File: config.mk
export PLATFORM = ihp-sg13g2
export DESIGN_NAME = receive_pair
export DESIGN_NICKNAME = d
export VERILOG_FILES = /design/src/rtl/recv_pkg.sv /design/src/rtl/lane_deser.sv /design/src/rtl/receive_pair.sv
export SDC_FILE = /design/constraint.sdc
export NUM_CORES = 1
export LEC_CHECK = 0
export BUFFER_PORTS_ARGS = -buffer_cell sg13g2_buf_2
export CAP_MARGIN = 20
export CORE_AREA = 20 20 125 128
export DETAILED_ROUTE_END_ITERATION = 10
export DIE_AREA = 0 0 145 148
export PLACE_DENSITY = 0.51
export SLEW_MARGIN = 20
export SYNTH_ARGS = -nofsm -noshare
export SYNTH_HDL_FRONTEND = slang
export SYNTH_SLANG_ARGS = --single-unit
export TNS_END_PERCENT = 100
File: constraint.sdc
create_clock -name clk -period 1.05 [get_ports clk]
set_input_delay 0.21 -clock clk [delete_from_list [all_inputs] [get_ports clk]]
set_output_delay 0.21 -clock clk [all_outputs]
set_load 0.02 [all_outputs]
File: src/rtl/recv_pkg.sv
// Shared state encoding and line levels for the paired-line serial receiver.
package recv_pkg;

    typedef enum logic [1:0] {
        IDLE,
        DATA,
        STOP
    } rx_state_t;

    localparam logic START_LVL = 1'b1;
    localparam logic STOP_LVL  = 1'b0;

endpackage

File: src/rtl/lane_deser.sv
// One lane of the deserialiser: writes the sampled line into bit[idx] on load,
// clears the whole word at the start of a frame.
module lane_deser #(
    parameter int WIDTH = 8,
    parameter int CNT_W = $clog2(WIDTH)
) (
    input  logic             clk,
    input  logic             reset,
    input  logic             clear,
    input  logic             load,
    input  logic [CNT_W-1:0] idx,
    input  logic             bit_in,
    output logic [WIDTH-1:0] word
);

    logic [WIDTH-1:0] word_reg;
    logic [WIDTH-1:0] word_next;

    genvar gi;
    generate
        for (gi = 0; gi < WIDTH; gi++) begin : g_bit
            assign word_next[gi] = clear                                   ? 1'b0   :
                                   (load && (idx == CNT_W'(gi)))           ? bit_in :
                                                                             word_reg[gi];
        end
    endgenerate

    always_ff @(posedge clk or negedge reset) begin
        if (!reset) begin
            word_reg <= '0;
        end else begin
            word_reg <= word_next;
        end
    end

    assign word = word_reg;

endmodule

File: src/rtl/receive_pair.sv
// Paired-line serial receiver: start detect on the top line, lockstep capture of
// both lanes, stop-bit check, and a one-entry valid/ready holding buffer.
module receive_pair
    import recv_pkg::*;
#(
    parameter int WIDTH = 8
) (
    input  logic             clk,
    input  logic             reset,
    input  logic             data_top_in,
    input  logic             data_bot_in,
    input  logic             en_in,
    input  logic             dis,
    output logic [WIDTH-1:0] top_word,
    output logic [WIDTH-1:0] bot_word,
    output logic             word_valid,
    input  logic             word_ready,
    output logic             frame_err,
    output logic             overrun
);

    localparam int CNT_W = $clog2(WIDTH);

    rx_state_t        state_reg, state_next;
    logic [CNT_W-1:0] cnt_reg, cnt_next;
    logic             lane_clear, lane_load;
    logic             stop_ok, stop_bad;
    logic             last_bit;

    logic [WIDTH-1:0] top_shift, bot_shift;
    logic [WIDTH-1:0] top_word_reg, bot_word_reg;
    logic             word_valid_reg, frame_err_reg, overrun_reg;
    logic             accept;

    assign last_bit = (cnt_reg == CNT_W'(WIDTH - 1));

    always_ff @(posedge clk or negedge reset) begin
        if (!reset) begin
            state_reg <= IDLE;
            cnt_reg   <= '0;
        end else begin
            state_reg <= state_next;
            cnt_reg   <= cnt_next;
        end
    end

    // dis outranks both start detection and the stop check.
    always_comb begin
        state_next = state_reg;
        cnt_next   = cnt_reg;
        lane_clear = 1'b0;
        lane_load  = 1'b0;
        stop_ok    = 1'b0;
        stop_bad   = 1'b0;
        if (en_in) begin
            case (state_reg)
                IDLE: begin
                    if (!dis && data_top_in == START_LVL) begin
                        state_next = DATA;
                        cnt_next   = '0;
                        lane_clear = 1'b1;
                    end
                end
                DATA: begin
                    if (dis) begin
                        state_next = IDLE;
                        cnt_next   = '0;
                    end else begin
                        lane_load = 1'b1;
                        if (last_bit) begin
                            state_next = STOP;
                            cnt_next   = '0;
                        end else begin
                            cnt_next = cnt_reg + CNT_W'(1);
                        end
                    end
                end
                STOP: begin
                    state_next = IDLE;
                    cnt_next   = '0;
                    if (!dis) begin
                        stop_ok  = (data_top_in == STOP_LVL);
                        stop_bad = (data_top_in != STOP_LVL);
                    end
                end
                default: begin
                    state_next = IDLE;
                    cnt_next   = '0;
                end
            endcase
        end
    end

    lane_deser #(.WIDTH(WIDTH), .CNT_W(CNT_W)) u_top_lane (
        .clk    (clk),
        .reset  (reset),
        .clear  (lane_clear),
        .load   (lane_load),
        .idx    (cnt_reg),
        .bit_in (data_top_in),
        .word   (top_shift)
    );

    lane_deser #(.WIDTH(WIDTH), .CNT_W(CNT_W)) u_bot_lane (
        .clk    (clk),
        .reset  (reset),
        .clear  (lane_clear),
        .load   (lane_load),
        .idx    (cnt_reg),
        .bit_in (data_bot_in),
        .word   (bot_shift)
    );

    assign accept = word_valid_reg & word_ready;

    // A completion may refill the buffer in the same cycle the old word leaves.
    always_ff @(posedge clk or negedge reset) begin
        if (!reset) begin
            top_word_reg   <= '0;
            bot_word_reg   <= '0;
            word_valid_reg <= 1'b0;
            frame_err_reg  <= 1'b0;
            overrun_reg    <= 1'b0;
        end else begin
            frame_err_reg <= stop_bad;
            if (stop_ok && (!word_valid_reg || word_ready)) begin
                top_word_reg   <= top_shift;
                bot_word_reg   <= bot_shift;
                word_valid_reg <= 1'b1;
            end else if (accept) begin
                word_valid_reg <= 1'b0;
            end
            if (stop_ok && word_valid_reg && !word_ready) begin
                overrun_reg <= 1'b1;
            end
        end
    end

    assign top_word   = top_word_reg;
    assign bot_word   = bot_word_reg;
    assign word_valid = word_valid_reg;
    assign frame_err  = frame_err_reg;
    assign overrun    = overrun_reg;

endmodule

==> results_dict.tcl, run 1 <==
set metrics [dict create \
    clockRootBuffer "buf_4" \
    clk_latency_ps 230 \
    wl_metal2_um 2860 \
    hpwl_um 4200 \
    place_ws_ps -45.0 \
    fmax_mhz 1020 \
    drv_fanout 0 \
    min_path_type "input port to flip-flop" \
    yosysUniqueCellTypes 25 \
    die_x_um 145 \
    syn-cell-area_um2 3240 \
    diodes 0 \
    max-vdd-ir-drop_mv 5.16 \
    grt_pass1_vias 1365 \
    yosysWarnings 1 \
    nets 228 \
    drtIter0Drc 21 \
    relSlewSlack_pct 90.0 \
    numCtsBuffers 9 \
    finalCritPeriodShare_pct 93.2 \
    rows 27 \
    required_ps 1160 \
    cts.sinks 40 \
    wl_per_cell_um 25.6 \
    power_w 0.00300 \
    holdBufCountCts 0 \
    synth.yosys.seq_area_share_pct 60.5 \
    arrival_ps 1090 \
    hold_viol_final 0 \
    status "finished, final reports clean" \
    gp_congestion 0.504 \
    antenna_found_initial 0 \
    port_buffers 25 \
    period_minus_slack_ps 979 \
    vias 1295 \
    grt.total_usage_pct 3.79 \
    cts_tree "built" \
    setup_ws_ps 70.9 \
    die_h_um 148 \
    taps 0 \
    synth_compound_area_share_pct 7.33 \
    initial_core_util_pct 30.3 \
    crit_type "flip-flop to flip-flop" \
    firstDrtPassIters 4 \
    end_kind "flip-flop" \
    fin_skew_ps 5.27 \
    syn_nets 164 \
    syn2layout_area_growth_pct 17.4 \
    finalWirelength_um 5600 \
    pin_count 26 \
    drv_cap 0 \
    drc 0 \
    cts-htree-levels 3 \
    worst_slew_pin_slew_ps 251 \
    p_leak_nw 446 \
    wl_metal4_um 47 \
    synth_comb_area_leader "simple AND/OR/NAND/NOR gates" \
    overflow 0 \
    drive_gt1_share_pct 23.3 \
    dieArea_um2 21500 \
    synth_cells 157 \
    vias_per_cell 5.91 \
    wl_metal3_um 2700 \
    p_per_area_nw_per_um2 787 \
    critical_path_peak_fanout 8 \
    start_kind "flip-flop" \
    synth_simple_gate_area_share_pct 18.8 \
    setup_viol 0 \
    clk_path_buf_depth 2 \
    rsz0062_at_grt "yes" \
    drtAntennaViolNets 0 \
    synth_area_per_cell_um2 20.6 \
    slew_violations 0 \
    muxShareOfSynthArea_pct 8.96 \
    path_clk_slew_ps 40 \
    grt_max_degree 9 \
    core_um2 10700 \
    layout_commonest_cell "dfrbpq_1" \
    grt_pass1_wl_um 8630 \
    synth_xor_area_share_pct 0 \
    fill_cells 689 \
    synth_seq_cells 40 \
    layout_common_cells "40 x dfrbpq_1, 34 x buf_2, 23 x nand2b_1" \
]
-- layer usage --
metal,vias to the layer above,share of wire [%],global-route usage [%]
Metal1,696,-,-
Metal5,-,0,0
Metal2,589,51,8.65
Metal4,0,0.84,0
Metal3,10,48,6.74
-- path summary, 6_finish.rpt --
path                                           from                              to  slack, ps  cells past startpoint
min reg2reg                     overrun$_DFFE_PN0P_             overrun$_DFFE_PN0P_        290                      1
min                                      word_ready             overrun$_DFFE_PN0P_        210                      3
max reg2reg                state_reg[1]$_DFFE_PN0P_  u_top_lane.word[0]$_DFFE_PN0P_         70                      6
max in group asynchronous                     reset          cnt_reg[1]$_DFFE_PN0P_        500                      2
max                        state_reg[1]$_DFFE_PN0P_  u_top_lane.word[0]$_DFFE_PN0P_         70                      6
min in group asynchronous                     reset  u_bot_lane.word[1]$_DFFE_PN0P_        230                      1
-- metrics by stage --
step	util, %	cell area [µm²]	hold slack (ps)	instances	TNS, ps
after global routing	35.6	3800	191	219	-102
after global placement	34.3	3660	278	210	-356
after floorplan	-	3240	276	157	0
after CTS	35.6	3800	201	219	0
final	35.6	3800	208	219	0
after detailed placement	34.3	3660	285	210	-597
-- Yosys cell counts, drive strengths merged --
library cell / n / area [µm²]
mux2: 16 / 290
nand3: 1 / 9.07
nand4: 1 / 10.9
nand2b: 24 / 223
o21ai: 5 / 45.4
nor3: 5 / 45.4
and3: 2 / 25.4
nor2b: 2 / 18.1
inv: 2 / 10.9
dfrbpq: 40 / 1960
nor4: 5 / 65.3
and2: 1 / 9.07
a21o: 3 / 38.1
buf: 7 / 132
or2: 2 / 18.1
nor2: 4 / 29.0
a21oi: 17 / 154
nand2: 18 / 131
nand3b: 2 / 25.4
-- power breakdown --
| part | total [W] | switching, W | internal [W] |
|---|---|---|---|
| Sequential | 0.00218 | 0.0000304 | 0.00215 |
| Combinational | 0.000170 | 0.0000920 | 0.0000775 |
| Clock | 0.000649 | 0.000335 | 0.000314 |
| Total | 0.00300 | 0.000457 | 0.00254 |
-- worst max-delay path, cell delays in order, from the launching register on --
cell,delay [ps]
dfrbpq_1,210
nand2b_1,110
buf_2,130
nor4_1,160
buf_2,120
nand2_1,60
a21oi_1,70
-- layout make-up --
| cell class | instances | area (µm²) | area share, % |
|---|---|---|---|
| flip-flops and latches | 40 | 1960 | 51.5 |
| multi-input cells | 108 | 1150 | 30.2 |
| repair buffers | 60 | 553 | 14.5 |
| clock buffers | 9 | 131 | 3.43 |
| inverters | 2 | 10.9 | 0.286 |
-- repair_timing --
action | CTS | global route
resized for setup | 1 | 1
endpoints found under the setup margin | 1 | 21
pin swaps | 0 | 1
setup buffers | 0 | 0
-- kinds of logic (layout without fill, tap and decap cells) --
group           Yosys count  count (layout)
simple gates             67              67
flops                    40              40
buf+inv                   9              71
mux                      16              16
compound gates           25              25
Power figures use the tool's default switching activity.
==> inputs of run 2 (changes only) <==
Settings changed: PLACE_DENSITY 0.51 to 0.49.
Clock period 1.05 ns to 1 ns, I/O delays scaled along.
==> run 2 against run 1 <==
Compared with the run above:
- power is 6.4% higher
- die area unchanged
- setup slack lost 14 ps
- clock power grew 4.9%
- via count decreased by 1.8%
- largest power group unchanged
- combinational power increased by 24%
- global-route usage fell by 0.15 points
- critical path depth did not move
- routed wire length fell by 4.2%
- first-iteration DRC count is 71% higher
- maximum frequency grew 3.9%
- design area increased by 5.6%
- largest cell class unchanged
==> results_dict.tcl, run 2 (synthesis results as in run 1) <==
set metrics [dict create \
    min_to "word_valid$_DFFE_PN0P_" \
    tns_ps 0 \
    cpPeakStageDelay_ps 210 \
    die_h_um 148 \
    power_w 0.00319 \
    hpwl_um 4060 \
    grt_pass1_vias 1386 \
    rsz0062_at_grt "yes" \
    drtAntennaViolNets 0 \
    status "finished, final reports clean" \
    gp_congestion 0.503 \
    initial_core_util_pct 30.3 \
    port_buffers 25 \
    finalCritPeriodShare_pct 94.3 \
    slew_violations 0 \
    min_path_type "input port to flip-flop" \
    vias_per_cell 5.70 \
    fin_skew_ps 3.43 \
    crit_type "flip-flop to flip-flop" \
    cts.sinks 40 \
    drive_gt1_share_pct 28.7 \
    worst_slew_pin_slew_ps 178 \
    rows 27 \
    finalWirelength_um 5370 \
    vias 1272 \
    layout_commonest_cell "dfrbpq_1" \
    path_buf_inv 2 \
    critical_path_peak_fanout 8 \
    clk_latency_ps 230 \
    nets 232 \
    grt_pass1_wl_um 8560 \
    fin_area_um2 4020 \
    drv_fanout 0 \
    taps 0 \
    path_clk_slew_ps 40 \
    drc 0 \
    worstReg2RegStart "state_reg[0]$_DFFE_PN0P_" \
    grt_max_degree 9 \
    overflow 0 \
    required_ps 1110 \
    firstDrtPassIters 3 \
    start_kind "flip-flop" \
    relSlewSlack_pct 92.9 \
    layout_common_cells "37 x dfrbpq_1, 33 x buf_2, 22 x nand2b_1" \
    p_leak_nw 434 \
    drtIter0Drc 36 \
    slowest_stage "dfrbpq_2" \
    cpLargestDelayFamily "simple AND/OR/NAND/NOR gates" \
    syn2layout_area_growth_pct 24.0 \
    arrival_ps 1050 \
    period_minus_slack_ps 943 \
    die_x_um 145 \
    max-vdd-ir-drop_mv 8.47 \
    clockRootBuffer "buf_4" \
    antenna_found_initial 0 \
    regToRegSetupSlack_ps 60 \
    place_area_um2 3820 \
    path_cells "nand2b_1, buf_8, nor4_2, buf_1, nand2_1, a21oi_1" \
    diodes 0 \
    min_from "word_ready" \
    clk_path_buf_depth 2 \
    wl_per_cell_um 24.1 \
    cts-htree-levels 3 \
    p_per_area_nw_per_um2 793 \
    reg2reg_depth 6 \
    hold_viol_final 0 \
    numCtsBuffers 9 \
    hold_slack_ps 184 \
    end_kind "flip-flop" \
    cts_tree "built" \
    drv_cap 0 \
    rr_endpoint "u_bot_lane.word[3]$_DFFE_PN0P_" \
    grt.total_usage_pct 3.65 \
    pin_count 26 \
    fmax_mhz 1060 \
    hold_depth 3 \
    setup_viol 0 \
    core_um2 10700 \
    dieArea_um2 21500 \
]
run 2: changes by cell type in the layout (fill, tap and decap cells not counted), sizes merged:
cell | previous run | this run
buf | 69 | 73
run 2: cell type report:
type                    instances  area (µm²)
fillers                       693        6660
repair buffers                 64         729
multi-input cells             108        1180
flip-flops and latches         40        1970
inverters                       2        10.9
clock buffers                   9         131
run 2: what timing repair did:
action                                  in CTS  in global routing
gates cloned                                 0                  0
endpoints found under the setup margin      19                 22
setup buffers                                0                  0
hold buffers                                 0                  0
pin swaps                                    1                  5
gates resized for setup                      5                  6
run 2: stage by stage:
step	utilization, %	setup WS [ps]	instances
2_1_floorplan	-	5.67	157
3_5_place_dp	35.8	-152	214
6_report	37.6	57.2	223
5_1_grt	37.6	-5.04	223
3_3_place_gp	35.8	-149	214
4_1_cts	37.3	6.81	223
run 2: how the worst max path moves through the flow:
stage	from	end	slack [ps]	cells after the start
4_1_cts	state_reg[0]$_DFFE_PN0P_	u_top_lane.word[3]$_DFFE_PN0P_	7	6
3_5_place_dp	dis	u_top_lane.word[3]$_DFFE_PN0P_	-150	7
3_3_place_gp	dis	u_top_lane.word[3]$_DFFE_PN0P_	-150	7
2_1_floorplan	en_in	bot_word[0]$_DFFE_PN0P_	6	7
5_1_grt	state_reg[0]$_DFFE_PN0P_	u_top_lane.word[3]$_DFFE_PN0P_	-5	6
6_report	state_reg[0]$_DFFE_PN0P_	u_bot_lane.word[3]$_DFFE_PN0P_	60	6
run 2: routing by layer:
metal,vias to the layer above,part of all wire [%],global-route usage (%),wire length [µm]
Metal1,705,-,-,-
Metal2,561,52,8.17,2770
Metal3,6,48,6.59,2570
Metal4,0,0.34,0,18
Metal5,-,0,0,0
run 2: worst reg2reg max path: stages (launching register included):
cell and delay [ps]:
dfrbpq_2 210, nand2b_1 100, buf_8 110, nor4_2 150, buf_1 120, nand2_1 60, a21oi_1 70
run 2: where the power goes:
group | switching, W | internal [W]
sequential | 0.0000373 | 0.00226
combinational | 0.0000993 | 0.000112
clock | 0.000351 | 0.000330
==> inputs of run 3 (changes only) <==
Settings changed: CAP_MARGIN 20 to 0, PLACE_DENSITY 0.49 to 0.5.
==> run 3 against run 2 <==
Compared with the run above:
- maximum frequency rose by 1.5%
- core utilization fell by 0.70 points
- largest cell class unchanged
- critical endpoint is now u_top_lane.word[1]$_DFFE_PN0P_
- cell count rose by 2.2%
- non-clock buffer count rose by 5
- sequential power barely moved
==> results_dict.tcl, run 3 (synthesis results as in run 1) <==
set metrics [dict create \
    reg2reg_depth 7 \
    nets 237 \
    cts.sinks 40 \
    vias_per_cell 5.80 \
    critical_path_peak_fanout 8 \
    relSlewSlack_pct 92.3 \
    diodes 0 \
    numCtsBuffers 9 \
    layout_common_cells "39 x dfrbpq_1, 35 x buf_2, 28 x buf_1" \
    status "finished, final reports clean" \
    syn2layout_area_growth_pct 21.7 \
    port_buffers 25 \
    gp_congestion 0.504 \
    p_per_area_nw_per_um2 801 \
    regToRegSetupSlack_ps 70 \
    finalCritPeriodShare_pct 92.9 \
    die_x_um 145 \
    period_minus_slack_ps 929 \
    fin_skew_ps 4.07 \
    drv_fanout 0 \
    grt_max_degree 9 \
    wl_per_cell_um 23.2 \
    fin_area_um2 3940 \
    grt_pass1_wl_um 8290 \
    antenna_found_initial 0 \
    place_area_um2 3740 \
    firstDrtPassIters 4 \
    hpwl_um 4050 \
    min_from "word_ready" \
    cts-htree-levels 3 \
    cts_tree "built" \
    overflow 0 \
    setup_viol 0 \
    layout_commonest_cell "dfrbpq_1" \
    pin_count 26 \
    rr_endpoint "u_top_lane.word[1]$_DFFE_PN0P_" \
    end_kind "flip-flop" \
    vias 1323 \
    start_kind "flip-flop" \
    fmax_mhz 1080 \
    initial_core_util_pct 30.3 \
    power_w 0.00316 \
    dieArea_um2 21500 \
    grt_pass1_vias 1410 \
    hold_depth 3 \
    clockRootBuffer "buf_4" \
    postCtsSetupBuffers 0 \
    taps 0 \
    fill_cells 684 \
    required_ps 1100 \
    path_clk_slew_ps 40 \
    drv_cap 0 \
    drc 0 \
    p_leak_nw 437 \
    drtAntennaViolNets 0 \
    finalWirelength_um 5290 \
    slew_violations 0 \
    worstReg2RegStart "state_reg[1]$_DFFE_PN0P_" \
    min_to "word_valid$_DFFE_PN0P_" \
    max-vdd-ir-drop_mv 6.34 \
    min_path_type "input port to flip-flop" \
    drive_gt1_share_pct 25.9 \
    hold_viol_final 0 \
    rows 27 \
    drtIter0Drc 33 \
    grt.total_usage_pct 3.60 \
    arrival_ps 1030 \
    core_um2 10700 \
    rsz0062_at_grt "no" \
    holdBufCountCts 0 \
    clk_path_buf_depth 2 \
    die_h_um 148 \
    clk_latency_ps 220 \
    worst_slew_pin_slew_ps 192 \
    crit_type "flip-flop to flip-flop" \
]
[run 3: how the worst max path moves through the flow]
stage / startpoint / endpoint / slack [ps]
6_report: state_reg[1]$_DFFE_PN0P_ / u_top_lane.word[1]$_DFFE_PN0P_ / 70
3_5_place_dp: dis / bot_word[3]$_DFFE_PN0P_ / -120
4_1_cts: state_reg[1]$_DFFE_PN0P_ / bot_word[4]$_DFFE_PN0P_ / 10
2_1_floorplan: en_in / bot_word[0]$_DFFE_PN0P_ / 6
5_1_grt: cnt_reg[2]$_DFFE_PN0P_ / u_top_lane.word[4]$_DFFE_PN0P_ / 0.8
3_3_place_gp: dis / u_bot_lane.word[3]$_DFFE_PN0P_ / -100
[run 3: final cells by class]
cell class / count / area [µm²] / area share (%)
clock buffer: 9 / 131 / 3.31
inverter: 2 / 10.9 / 0.276
multi-input combinational: 108 / 1190 / 30.1
sequential: 40 / 1960 / 49.7
timing repair buffer: 69 / 653 / 16.6
[run 3: report_power, final]
group	total, W	switching (W)	internal [W]
registers	0.00229	0.0000335	0.00225
clock network	0.000673	0.000343	0.000329
logic	0.000198	0.000105	0.0000930
total	0.00316	0.000482	0.00268
[run 3: worst max-delay path, stage by stage, from the launching register on]
cell	delay, ps
dfrbpq_2	200
nand2b_1	90
buf_4	100
buf_1	100
nor3_2	90
buf_2	100
nand2_1	50
a21oi_1	70
[run 3: metal layers]
metal   wire, µm  global-route usage, %  up-vias
Metal4        15                      0        0
Metal3      2680                   6.88        7
Metal1         -                      -      717
Metal5         0                      0        -
Metal2      2600                   7.53      599
[run 3: what timing repair did]
item | 4_1_cts | 5_1_grt
setup endpoints to repair | 18 | 23
pin swaps | 1 | 2
resized for setup | 4 | 5
[run 3: through the flow]
step / TNS, ps / std cells / hold WS [ps] / util (%) / setup slack [ps]
after floorplan: 0 / 157 / 276 / - / 5.67
after global placement: -1830 / 219 / 282 / 35.1 / -102
after detailed placement: -2240 / 219 / 280 / 35.1 / -125
after CTS: 0 / 228 / 179 / 36.5 / 9.56
after global routing: 0 / 228 / 175 / 36.9 / 0.831
final: 0 / 228 / 188 / 36.9 / 71.3
